<file path="config.mk">
export PLATFORM = ihp-sg13g2
export DESIGN_NAME = rq_pkt_arbiter
export DESIGN_NICKNAME = d
export VERILOG_FILES = /design/src/rtl/rq_pkt_arbiter.sv
export SDC_FILE = /design/constraint.sdc
export NUM_CORES = 1
export LEC_CHECK = 0
export BUFFER_PORTS_ARGS = -buffer_cell sg13g2_buf_4
export CORE_AREA = 35 35 315 318
export DETAILED_ROUTE_END_ITERATION = 16
export DIE_AREA = 0 0 350 353
export HOLD_SLACK_MARGIN = 0.1
export PLACE_DENSITY = 0.79
export SETUP_SLACK_MARGIN = 0.15
export SLEW_MARGIN = 20
export SYNTH_ARGS = -nofsm -noshare
export SYNTH_HDL_FRONTEND = slang
export SYNTH_SLANG_ARGS = --single-unit
</file>
<file path="constraint.sdc">
create_clock -name clk -period 3 [get_ports clk]
set_input_delay 0.45 -clock clk [delete_from_list [all_inputs] [get_ports clk]]
set_output_delay 0.45 -clock clk [all_outputs]
set_load 0.02 [all_outputs]
</file>
<file path="src/rtl/rq_pkt_arbiter.sv">
// rq_pkt_arbiter
// Packet-atomic round-robin arbiter that merges the DMA read-request and
// write-request channels onto one registered RQ stream feeding the RQ
// clock-crossing FIFO. Runs entirely in the DMA clock domain.
//
// Ports:
//   clk, rst            DMA clock, synchronous active-high reset
//   rd_axis_rq_*        read-request channel in (valid/last/data/user/keep), ready out
//   wr_axis_rq_*        write-request channel in (valid/last/data/user/keep), ready out
//   dma_axis_rq_*       merged RQ stream out (valid/last/data/user/keep), ready in
//   rd_pkt_cnt          read packets accepted (wraps)
//   wr_pkt_cnt          write packets accepted (wraps)
//   arb_state           debug: 0 IDLE, 1 RD_PKT, 2 WR_PKT
module rq_pkt_arbiter #(
  parameter int DATA_W  = 256,
  parameter int KEEP_W  = 8,
  parameter int TUSER_W = 60,
  parameter int CNT_W   = 16
) (
  input  logic               clk,
  input  logic               rst,
  input  logic               rd_axis_rq_tvalid,
  input  logic               rd_axis_rq_tlast,
  input  logic [DATA_W-1:0]  rd_axis_rq_tdata,
  input  logic [TUSER_W-1:0] rd_axis_rq_tuser,
  input  logic [KEEP_W-1:0]  rd_axis_rq_tkeep,
  output logic               rd_axis_rq_tready,
  input  logic               wr_axis_rq_tvalid,
  input  logic               wr_axis_rq_tlast,
  input  logic [DATA_W-1:0]  wr_axis_rq_tdata,
  input  logic [TUSER_W-1:0] wr_axis_rq_tuser,
  input  logic [KEEP_W-1:0]  wr_axis_rq_tkeep,
  output logic               wr_axis_rq_tready,
  output logic               dma_axis_rq_tvalid,
  output logic               dma_axis_rq_tlast,
  output logic [DATA_W-1:0]  dma_axis_rq_tdata,
  output logic [TUSER_W-1:0] dma_axis_rq_tuser,
  output logic [KEEP_W-1:0]  dma_axis_rq_tkeep,
  input  logic               dma_axis_rq_tready,
  output logic [CNT_W-1:0]   rd_pkt_cnt,
  output logic [CNT_W-1:0]   wr_pkt_cnt,
  output logic [1:0]         arb_state
);

  localparam logic [1:0] ST_IDLE = 2'd0;
  localparam logic [1:0] ST_RD   = 2'd1;
  localparam logic [1:0] ST_WR   = 2'd2;

  logic [1:0]         state_q, state_d;
  logic               last_wr_q;          // 1: last completed packet was WR
  logic               out_valid_q;
  logic               out_last_q;
  logic [DATA_W-1:0]  out_data_q;
  logic [TUSER_W-1:0] out_user_q;
  logic [KEEP_W-1:0]  out_keep_q;
  logic [CNT_W-1:0]   rd_cnt_q, wr_cnt_q;

  logic grant_rd, grant_wr;
  logic slot_free;
  logic accept;
  logic beat_last;

  // The output slot can take a new beat when it is empty or draining now.
  assign slot_free = !out_valid_q || dma_axis_rq_tready;

  // Combinational grant so an IDLE winner is accepted in the same cycle.
  always_comb begin
    grant_rd = 1'b0;
    grant_wr = 1'b0;
    case (state_q)
      ST_IDLE: begin
        if (rd_axis_rq_tvalid && (!wr_axis_rq_tvalid || last_wr_q)) begin
          grant_rd = 1'b1;
        end else if (wr_axis_rq_tvalid) begin
          grant_wr = 1'b1;
        end
      end
      ST_RD:   grant_rd = 1'b1;
      ST_WR:   grant_wr = 1'b1;
      default: ;
    endcase
  end

  assign rd_axis_rq_tready = slot_free && grant_rd;
  assign wr_axis_rq_tready = slot_free && grant_wr;

  assign accept    = (rd_axis_rq_tready && rd_axis_rq_tvalid) ||
                     (wr_axis_rq_tready && wr_axis_rq_tvalid);
  assign beat_last = grant_wr ? wr_axis_rq_tlast : rd_axis_rq_tlast;

  always_comb begin
    state_d = state_q;
    if (accept) begin
      if (beat_last) begin
        state_d = ST_IDLE;
      end else if (state_q == ST_IDLE) begin
        state_d = grant_wr ? ST_WR : ST_RD;
      end
    end
  end

  always_ff @(posedge clk) begin
    if (rst) begin
      state_q     <= ST_IDLE;
      last_wr_q   <= 1'b1;
      out_valid_q <= 1'b0;
      out_last_q  <= 1'b0;
      out_data_q  <= '0;
      out_user_q  <= '0;
      out_keep_q  <= '0;
      rd_cnt_q    <= '0;
      wr_cnt_q    <= '0;
    end else begin
      state_q <= state_d;
      if (accept && beat_last) begin
        last_wr_q <= grant_wr;
        if (grant_wr) wr_cnt_q <= wr_cnt_q + 1'b1;
        else          rd_cnt_q <= rd_cnt_q + 1'b1;
      end
      // Register only moves when the slot is free; otherwise it holds.
      if (slot_free) begin
        if (accept) begin
          out_valid_q <= 1'b1;
          out_last_q  <= beat_last;
          out_data_q  <= grant_wr ? wr_axis_rq_tdata : rd_axis_rq_tdata;
          out_user_q  <= grant_wr ? wr_axis_rq_tuser : rd_axis_rq_tuser;
          out_keep_q  <= grant_wr ? wr_axis_rq_tkeep : rd_axis_rq_tkeep;
        end else begin
          out_valid_q <= 1'b0;
          out_last_q  <= 1'b0;
          out_data_q  <= '0;
          out_user_q  <= '0;
          out_keep_q  <= '0;
        end
      end
    end
  end

  assign dma_axis_rq_tvalid = out_valid_q;
  assign dma_axis_rq_tlast  = out_last_q;
  assign dma_axis_rq_tdata  = out_data_q;
  assign dma_axis_rq_tuser  = out_user_q;
  assign dma_axis_rq_tkeep  = out_keep_q;
  assign rd_pkt_cnt         = rd_cnt_q;
  assign wr_pkt_cnt         = wr_cnt_q;
  assign arb_state          = state_q;

endmodule

</file>
* Word level (Yosys, flattened, before mapping)
Cells that the tools add are included.
** Word-level totals
- Bits in registers :: 361
- Bits of input ports :: 655
- Output and inout port bits :: 362
- Word-level logic and storage cells :: 47
** Operators by class
- Add/sub/neg operators :: 2
- Equal/unequal tests :: 2
- Muxes and demuxes :: 17
- Bitwise logic cells :: 1
- Reductions and logical operators :: 16
** Operator list (number)
- $mux 256 :: 2
- $mux 60 :: 2
- $add 16x1->16 const B :: 2
- $mux 8 :: 2
- $logic_and 1x1->1 :: 6
- $mux 1 :: 6
- $mux 2 :: 3
- $reduce_and 2->1 :: 3
- $pmux 1 s2 :: 2
- $logic_or 1x1->1 :: 3
- $eq 2x1->1 const B :: 1
- $eq 2x2->1 const B :: 1
- $logic_not 1->1 :: 2
- $logic_not 2->1 :: 1
- $reduce_bool 2->1 :: 1
- $not 1->1 :: 1

* Depth between registers and ports, before layout
Gate-level depths: netlist of run 1.
- Depth in word-level cells :: 10
- Depth in mapped cells :: 9
- Depth with buffers taken out :: 4

* Worst setup path after synthesis of run 1
Ideal clock, no wire load.
- Path kind :: in2out
- Start point :: in wr_axis_rq_tvalid
- End point :: out wr_axis_rq_tready
- Arrival :: 1.062 ns
- Required time :: 2.550 ns
- Path slack :: 1.488 ns
- Stages on the path :: 5
- Buffers on the path :: 2
- Cell sequence :: inv_1 > a221oi_1 > buf_8 > buf_2 > and2_1
** Between the ends
- Longest elaborated chain between the ends :: 6
- Elaborated cells on any way between the ends :: 7
- Classes of those cells :: mux: 3; reduce/logical: 4
** RTL lines
- from (decl) :: RTL line 28 : input logic wr_axis_rq_tvalid,
- $logic_not 1->1 :: RTL line 72 : if (rd_axis_rq_tvalid && (!wr_axis_rq_tvalid || last_wr_q)) begin
- $logic_or 1x1->1 :: RTL line 72
- $logic_and 1x1->1 :: RTL line 72
- $mux 1 * :: RTL line 72
- $pmux 1 s2 * :: RTL line 70 : case (state_q)
- $logic_and 1x1->1 * :: RTL line 85 : assign wr_axis_rq_tready = slot_free && grant_wr;
- to (decl) :: RTL line 33 : output logic wr_axis_rq_tready,
Every way passes the cells marked *; elsewhere a longest branch is shown, timed or not.

* Worst setup path in the final report of run 1
- Start point :: reg state_q[1] (netlist: arb_state[1])
- End point :: out wr_axis_rq_tready
** Between the ends
- Longest elaborated chain between the ends :: 3
- Elaborated cells on any way between the ends :: 4
- Classes of those cells :: eq/ne: 1; mux: 1; reduce/logical: 2
** RTL lines
- from (decl) :: RTL line 49 : logic [1:0] state_q, state_d;
- from (signal assigned) :: RTL line 114 : state_q <= state_d;
- $eq 2x2->1 / $logic_not 2->1 (equally long branches) :: RTL line 70
- $pmux 1 s2 * :: RTL line 70
- $logic_and 1x1->1 * :: RTL line 85
Marks and branches as above.

==> results of run 1 <==
cells by family after synthesis:
logic type,Yosys count
AOI/OAI and AO/OA,346
other,1
DFF,361
and+or+nand+nor,455
muxes,351
buffers and inverters,801
how the worst max path moves through the flow:
stage,slack [ns],to
6_report,0.99,wr_axis_rq_tready
5_1_grt,0.79,wr_axis_rq_tready
4_1_cts,0.91,wr_axis_rq_tready
3_5_place_dp,0.76,dma_axis_rq_tdata[145]$_SDFFE_PP0P_
3_3_place_gp,0.79,dma_axis_rq_tdata[12]$_SDFFE_PP0P_
2_1_floorplan,1.49,wr_axis_rq_tready
cell type report:
type                       instances  area [µm²]  area share, %
sequential                       361       17690          31.63
clock inverter                     1       5.443       0.009734
clock buffer                      58        2631          4.705
inverter                         661        3600          6.438
multi-input combinational       1152       13110          23.45
tie                              361        2620          4.685
timing repair buffer            1214       16260          29.08
worst max-delay path: cells and delay by family, from the launching register on:
kind / cells / cell delay, ns
flip-flops: 1 / 0.26
buffers and inverters: 3 / 0.41
AO/OA/AOI/OAI: 1 / 0.50
AND/OR/NAND/NOR: 1 / 0.10
sequential cells by signal, summed over array words and instances, names as in the netlist:
| register | cells |
|---|---|
| dma_axis_rq_tdata | 256 |
| dma_axis_rq_tuser | 60 |
| rd_pkt_cnt | 16 |
| wr_pkt_cnt | 16 |
| dma_axis_rq_tkeep | 8 |
| arb_state | 2 |
| dma_axis_rq_tlast | 1 |
| dma_axis_rq_tvalid | 1 |
| last_wr_q | 1 |
synthesized netlist by cell type, drive strengths merged:
| library cell | instances | area, µm² |
|---|---|---|
| nand2b | 7 | 74.39 |
| nand3 | 16 | 145.2 |
| buf | 140 | 2087 |
| a21o | 4 | 50.80 |
| or2 | 1 | 9.072 |
| dfrbpq | 361 | 17680 |
| nor2b | 29 | 263.1 |
| a21oi | 7 | 63.50 |
| a221oi | 4 | 58.06 |
| o21ai | 330 | 2994 |
| nor2 | 32 | 232.2 |
| nand4 | 19 | 206.8 |
| and4 | 5 | 72.58 |
| nor3 | 5 | 45.36 |
| mux2 | 351 | 6369 |
| and3 | 5 | 63.50 |
| nand2 | 326 | 2366 |
| and2 | 10 | 90.72 |
| tiehi | 1 | 7.258 |
| inv | 661 | 3600 |
| a22oi | 1 | 10.85 |
routing by layer:
| layer | track usage, % | up-vias | wire length [µm] |
|---|---|---|---|
| Metal4 | 0.9650 | 26 | 5512 |
| Metal3 | 29.31 | 605 | 81010 |
| Metal1 | - | 9973 | - |
| Metal5 | 0.1241 | - | 634 |
| Metal2 | 31.26 | 9335 | 65170 |
stage by stage:
stage	power, mW	cells	worst slack [ns]	util, %
global route	14.19	3808	0.7905	71.44
floorplan	8.316	2675	1.488	-
CTS	13.84	3808	0.9085	71.44
finish	13.86	3808	0.9884	71.44
global placement	9.518	3749	0.7856	68.07
detailed placement	9.569	3749	0.7554	68.07
report_power, final:
group / switching (mW) / internal [mW] / total, mW
logic: 1.17 / 1.25 / 2.42
registers: 0.152 / 6.99 / 7.14
clock network: 1.49 / 2.81 / 4.30
total: 2.81 / 11.1 / 13.9
==> flow_summary.ini, run 1 <==
[clocking]
clk-insertion-delay-late_ns = 0.29
cts_root_buf = buf_16
cts_sinks = 361
clock_path_buffers = 3
clk_pin_slew_worst_paths_ns = 0.02
cts_tree = done
numCtsBuffers = 55
ctsHoldBuffers = 0
ctsResizeCount = 0
postCtsSetupBuffers = 0
htreeDepth = 3

[synth]
avgSynthCellArea_um2 = 15.76
synth_comb_area_leader = multiplexers
synth_compound_area_share_pct = 8.706
ys_types = 26
synthMuxAreaShare_pct = 17.45
ys_seq_area_share_pct = 48.46
synth_xor_xnor_area_share_pct = 0
synth_simple_gate_area_share_pct = 9.780
yosysWarnings = 1
synth_seq_cells = 361
synth_cells = 2315
synth.cell_area_um2 = 36490

[floorplanning]
initial_utilization_pct = 46.62
io_pins = 1017
coreArea_um2 = 78280
num_tap_cells = 0
die_x_um = 350
rows = 74
die_h_um = 353
die_area_um2 = 123600

[setup_path]
worstRegToRegCells = 7
rrSetupSlack_ns = 0.99
worstSetupStartpointType = flip-flop
path_max_fanout = 7
end_kind = output port
reg2reg_from = arb_state[1]$_SDFFE_PP0P_
slowest_stage = a221oi_1
cp_cell_sequence = inv_1, a221oi_1, buf_8, and2_1, buf_4
worstReg2RegEnd = dma_axis_rq_tdata[142]$_SDFFE_PP0P_
critPathKind = flip-flop to output port
cp-startpoint = arb_state[1]$_SDFFE_PP0P_
crit_required_ns = 2.55
cp.arrival_ns = 1.56
slowest_delay_ns = 0.50

[place]
gp_congestion = 0.7666
io_buffers = 1016
placed_area_um2 = 53280
detailed_place_hpwl_um = 136700

[status]
status = finished clean

[timing]
relSlewSlack_pct = 76.25
min_period_over_period_pct = 67.05
holdWs_ns = 0.2832
period_minus_slack_ns = 2.012
slew_viol_final = 0
fin_setup_tns_ns = 0
fanout_violations = 0
rsz0062_at_grt = no
setup_viol = 0
worst_pin_slew_ns = 0.5956
skew_ns = 0.009095
hold_violations = 0
max_freq_mhz = 497.1

[grt]
grt_use_total_pct = 15.39
grt_antenna_before_repair = 0
grt_overflow = 0
grt_pass1_vias = 20490
grt_pass1_wl_um = 200000
grt_max_degree = 9

[worst_hold_path]
min_to = dma_axis_rq_tuser[24]$_SDFFE_PP0P_
hold_class = flip-flop to flip-flop
holdCritStartpoint = dma_axis_rq_tuser[24]$_SDFFE_PP0P_
min_path_cells = 2

[cells_and_area]
area_delta_synth_final_pct = 53.23
final_design_area_no_fill_um2 = 55920
drive_gt1_share_pct = 28.62
final_common_cell = buf_4
nets = 4461
antenna_cells = 0
layout_common_cells = buf_4 (1,018), inv_1 (661), dfrbpq_1 (361), tiehi (361), mux2_1 (351)
fillers = 3478

[routing]
avgRoutedWirePerCell_um = 40.00
wirelength_um = 152300
num_vias = 19940
first_pass_iters = 5
drc = 0
vias_per_cell = 5.236
drt-initial-drc-count = 1287
ant_nets = 0

[power]
peakVddDrop_mv = 8.620
p_leak_nw = 1911
power_density_nw_per_um2 = 247.9

[run]
maxCapViolCount = 0
(Power assumes the default switching activity.)
==> inputs of run 2 (changes only) <==
Settings changed: ABC_AREA from default to 1, CORE_AREA 35 35 315 318 to default, CORE_MARGIN from default to 35, CORE_UTILIZATION from default to 44, DIE_AREA 0 0 350 353 to default.
Clock period 3 ns to 1.8 ns, I/O delays scaled along.
==> run 2 against run 1 <==
Non-clock buffer count rose by 140. Clock skew fell by 0.0043 ns. Die area barely moved.
==> flow_summary.ini, run 2 <==
[status]
status = finished clean

[setup_path]
crit_required_ns = 1.93
end_kind = flip-flop
critPathKind = flip-flop to flip-flop
path_max_fanout = 8
rrSetupSlack_ns = 0.21
cp.arrival_ns = 1.72
worstRegToRegCells = 10
worstSetupStartpointType = flip-flop

[clocking]
clk-insertion-delay-late_ns = 0.28
htreeDepth = 3
clock_path_buffers = 3
clk_pin_slew_worst_paths_ns = 0.03
cts_root_buf = buf_16
ctsHoldBuffers = 0
numCtsBuffers = 55
cts_sinks = 361
cts_tree = done

[run]
maxCapViolCount = 0

[synth]
netlist.area_leader.share_pct = 50.70
yosysMostFrequentCell = nor2b_1
yosysTopAreaCell = dfrbpq_1
ys_seq_area_share_pct = 50.70
ys_types = 29
synth_cells = 2354
synthTopCellsByCount = nor2b_1 (658), dfrbpq_1 (361), nand2_1 (348)
synth_seq_cells = 361
yosysWarnings = 1
avgSynthCellArea_um2 = 14.82
synth.cell_area_um2 = 34880
yosys-top-cells-area = dfrbpq_1 (51%), nor2b_1 (17%), a21oi_1 (8.8%), o21ai_1 (8.6%), nand2_1 (7.2%)
synthFlopType = dfrbpq_1

[timing]
hold_violations = 0
rsz0062_at_grt = yes
setup_viol = 0
period_minus_slack_ns = 1.586
skew_ns = 0.004835
fanout_violations = 0
worst_pin_slew_ns = 0.2788
finalWorstSetupSlack_ns = 0.2138
holdWs_ns = 0.2408
slew_viol_final = 0
relSlewSlack_pct = 88.88
min_period_over_period_pct = 88.12
max_freq_mhz = 630.5

[place]
io_buffers = 1016
dp_slack_ns = -0.1145
gp_congestion = 0.7380
detailed_place_hpwl_um = 141500
dp_cells = 3872
placed_area_um2 = 53700

[routing]
drc = 0
wirelength_um = 158700
first_pass_iters = 5
vias_per_cell = 5.601
avgRoutedWirePerCell_um = 40.32
drt-initial-drc-count = 1609
ant_nets = 0
num_vias = 22050

[grt]
grt_antenna_before_repair = 0
grt_use_total_pct = 16.06
grt_max_degree = 9
grt_pass1_vias = 22600
grt_pass1_wl_um = 210200
grt_overflow = 0

[worst_hold_path]
hold_class = input port to flip-flop
min_path_cells = 4

[floorplanning]
die_h_um = 351.5
coreArea_um2 = 77620
io_pins = 1017
die_x_um = 351.5
num_tap_cells = 0
rows = 73
initial_utilization_pct = 44.94
die_area_um2 = 123600

[power]
peakVddDrop_mv = 8.455
power_density_nw_per_um2 = 411.4
clock_power_share_pct = 30.8
power_switching_mw = 4.933
p_int_mw = 18.29
p_sw_share_pct = 21.24
p_leak_nw = 1838
seqPwrFrac_pct = 50.5
comb_power_share_pct = 18.7

[cells_and_area]
area_delta_synth_final_pct = 61.83
drive_gt1_share_pct = 30.08
layout_common_cells = buf_4 (1,022), nor2b_1 (656), tiehi (361)
antenna_cells = 0
final_cells = 3936
final_design_area_no_fill_um2 = 56440
largest_reg_flops = 256
nets = 4589
final_common_cell = buf_4
run 2: cell type report:
cell class                 instances  area, µm²
fill                            3500      21170
timing repair buffer            1354      17820
sequential                       361      17690
multi-input combinational       1773      15520
clock buffer                      58       2631
tie                              361       2620
inverter                          28      161.5
clock inverter                     1      5.443
run 2: critical path, cell delays in order (launching register included):
cell and delay [ns]:
dfrbpq_1 0.23, inv_1 0.07, nor2b_2 0.15, nand3_1 0.10
nand2_2 0.13, buf_1 0.12, buf_8 0.10, buf_1 0.16
buf_1 0.18, o21ai_1 0.08, a21oi_1 0.12
run 2: cell families after synthesis:
kind of cell | synth area share, %
DFF | 50.70
buffers and inverters | 4.807
xor gates and xnor gates | 0.08323
and+or+nand+nor | 26.94
other | 0.02081
AOI/OAI and AO/OA | 17.44
run 2: stage by stage:
| step | setup TNS (ns) | power, mW | util [%] |
|---|---|---|---|
| global placement | 0 | 15.95 | 69.17 |
| detailed placement | -1.404 | 16.03 | 69.19 |
| CTS | 0 | 23.13 | 72.62 |
| floorplan | 0 | 13.57 | - |
| finish | 0 | 23.22 | 72.72 |
| global route | 0 | 23.79 | 72.72 |
run 2: routing by layer:
layer	GRT usage (%)	wire [µm]
Metal5	0.04156	523
Metal2	32.51	66560
Metal3	31.33	86490
Metal4	0.2936	5111
run 2: worst paths after layout:
check,to,from
setup reg to reg,dma_axis_rq_tdata[128]$_SDFFE_PP0P_,arb_state[0]$_SDFFE_PP0P_
hold / removal,arb_state[0]$_SDFFE_PP0P_,rd_axis_rq_tlast
hold reg to reg,dma_axis_rq_tdata[9]$_SDFFE_PP0P_,dma_axis_rq_tdata[9]$_SDFFE_PP0P_
setup / recovery,dma_axis_rq_tdata[128]$_SDFFE_PP0P_,arb_state[0]$_SDFFE_PP0P_
run 2: what timing repair did:
| action | in CTS | in global routing |
|---|---|---|
| setup endpoints to repair | 43 | 49 |
| setup buffers | 0 | 5 |
| gates resized for setup | 10 | 10 |
| gates cloned | 0 | 0 |
| pin swaps | 1 | 1 |
run 2: power groups by stage:
stage,combinational [mW],clock (mW),sequential (mW)
final,4.34,7.15,11.7
after floorplan,1.54,0,12.0
after global routing,4.61,7.42,11.8
after CTS,4.25,7.16,11.7
after global placement,4.16,0,11.8
after detailed placement,4.21,0,11.8
==> inputs of run 3 (changes only) <==
Settings changed: PLACE_DENSITY 0.79 to 0.85.
==> run 3 against run 2 <==
Fmax down 0.35%. Largest cell class is now registers. Die area unchanged. Utilization down 0.34 points. Sequential cell count unchanged. Critical path type unchanged.
==> flow_summary.ini, run 3 (same netlist as run 2, synthesis figures left out) <==
[timing]
period_minus_slack_ns = 1.592
fin_setup_tns_ns = 0
max_freq_mhz = 628.2
slew_viol_final = 0
finalWorstSetupSlack_ns = 0.2082
hold_violations = 0
worst_pin_slew_ns = 0.2339
relSlewSlack_pct = 90.67
rsz0062_at_grt = yes
min_period_over_period_pct = 88.43
skew_ns = 0.006287
fanout_violations = 0
setup_viol = 0

[power]
power_switching_mw = 4.899
seqPwrFrac_pct = 50.8
comb_power_share_pct = 18.3
p_sw_share_pct = 21.19
peakVddDrop_mv = 7.250
p_leak_nw = 1833
power_density_nw_per_um2 = 411.5
finalPower_mw = 23.12
clock_power_share_pct = 30.9
p_int_mw = 18.22

[setup_path]
rrSetupSlack_ns = 0.21
worstSetupStartpointType = flip-flop
end_kind = flip-flop
critical_path_buf_inv_count = 6
path_max_fanout = 8
worstReg2RegEnd = dma_axis_rq_tdata[46]$_SDFFE_PP0P_
reg2reg_from = arb_state[1]$_SDFFE_PP0P_
crit_family = buffers and inverters
critPathKind = flip-flop to flip-flop
slowest_delay_ns = 0.21
slowest_stage = dfrbpq_2
worstRegToRegCells = 11
cp_cell_sequence = inv_1, nor2b_2, nor2b_2, buf_8, buf_2, buf_8, buf_1, buf_1, nor2b_1, o21ai_1, a21oi_1
crit_required_ns = 1.95
cp.arrival_ns = 1.74

[clocking]
cts_root_buf = buf_16
clock_path_buffers = 3
cts_sinks = 361
ctsHoldBuffers = 0
numCtsBuffers = 55
cts_tree = done
htreeDepth = 3
clk-insertion-delay-late_ns = 0.28
clk_pin_slew_worst_paths_ns = 0.03

[routing]
vias_per_cell = 5.572
wirelength_um = 156900
ant_nets = 0
num_vias = 21900
drc = 0
wl_metal4_um = 5858
drt-metal2-wl_um = 65140
first_pass_iters = 5
avgRoutedWirePerCell_um = 39.90
drt-initial-drc-count = 1445
metal3_length_um = 85230

[place]
dp_slack_ns = -0.09017
detailed_place_hpwl_um = 138000
io_buffers = 1016
gp_congestion = 0.7229
dp_cells = 3867

[grt]
grt_pass1_vias = 22300
grt_overflow = 0
grt_pass1_wl_um = 207900
grt_antenna_before_repair = 0
grt_use_total_pct = 15.92
grt_max_degree = 9

[floorplanning]
num_tap_cells = 0
die_area_um2 = 123600
rows = 73
die_h_um = 351.5
io_pins = 1017
die_x_um = 351.5
initial_utilization_pct = 44.94
coreArea_um2 = 77620

[worst_hold_path]
holdCritStartpoint = rst
min_path_cells = 2
hold_class = input port to flip-flop
min_to = dma_axis_rq_tuser[6]$_SDFFE_PP0P_

[cells_and_area]
area_delta_synth_final_pct = 61.07
antenna_cells = 0
nets = 4584
final_cells = 3931
final_common_cell = buf_4
drive_gt1_share_pct = 29.97
layout_common_cells = buf_4 (1,018), nor2b_1 (656), tiehi (361)
largest_reg_flops = 256
fillers = 3563

[run]
maxCapViolCount = 0

[status]
status = finished clean
[run 3: layout make-up]
class                      count  area, µm²  area share [%]
sequential                   361      17690           31.49
clock inverter                 1      5.443        0.009689
clock buffer                  58       2631           4.683
timing repair buffer        1349      17550           31.24
tie                          361       2620           4.664
inverter                      28      159.7          0.2842
multi-input combinational   1773      15520           27.63
[run 3: worst max-delay path by stage]
stage	from	end	slack (ns)	cells past startpoint
floorplan	wr_axis_rq_tvalid	wr_axis_rq_tready	0.46	10
global placement	wr_axis_rq_tvalid	dma_axis_rq_tdata[62]$_SDFFE_PP0P_	0.14	12
detailed placement	rd_axis_rq_tvalid	dma_axis_rq_tdata[192]$_SDFFE_PP0P_	-0.09	14
CTS	dma_axis_rq_tvalid$_SDFFE_PP0P_	wr_axis_rq_tready	0.16	6
global route	arb_state[1]$_SDFFE_PP0P_	dma_axis_rq_tdata[175]$_SDFFE_PP0P_	0.12	12
finish	arb_state[1]$_SDFFE_PP0P_	dma_axis_rq_tdata[46]$_SDFFE_PP0P_	0.21	11
[run 3: power groups by stage]
| stage | registers [mW] | logic [mW] | clock network (mW) |
|---|---|---|---|
| 5_1_grt | 11.8 | 4.51 | 7.43 |
| 2_1_floorplan | 12.0 | 1.54 | 0 |
| 6_report | 11.7 | 4.22 | 7.15 |
| 3_5_place_dp | 11.8 | 4.08 | 0 |
| 4_1_cts | 11.7 | 4.13 | 7.16 |
| 3_3_place_gp | 11.8 | 4.04 | 0 |
[run 3: per-layer routing]
| layer | track usage, % | share of wire, % |
|---|---|---|
| Metal4 | 0.4404 | 3.7 |
| Metal2 | 32.35 | 42 |
| Metal3 | 30.80 | 54 |
| Metal5 | 0.09144 | 0.40 |
[run 3: what timing repair did]
action | in CTS | in global routing
pin swaps | 0 | 2
setup buffers | 3 | 2
endpoints found under the setup margin | 165 | 211
gates resized for setup | 12 | 33
[run 3: through the flow]
| step | utilization [%] | cell area [µm²] | hold slack, ns |
|---|---|---|---|
| after global routing | 72.38 | 56180 | 0.1491 |
| after detailed placement | 68.74 | 53350 | 0.2961 |
| after CTS | 72.23 | 56060 | 0.1457 |
| after floorplan | - | 37490 | 0.3300 |
| after global placement | 68.72 | 53340 | 0.2918 |
| final | 72.38 | 56180 | 0.1981 |
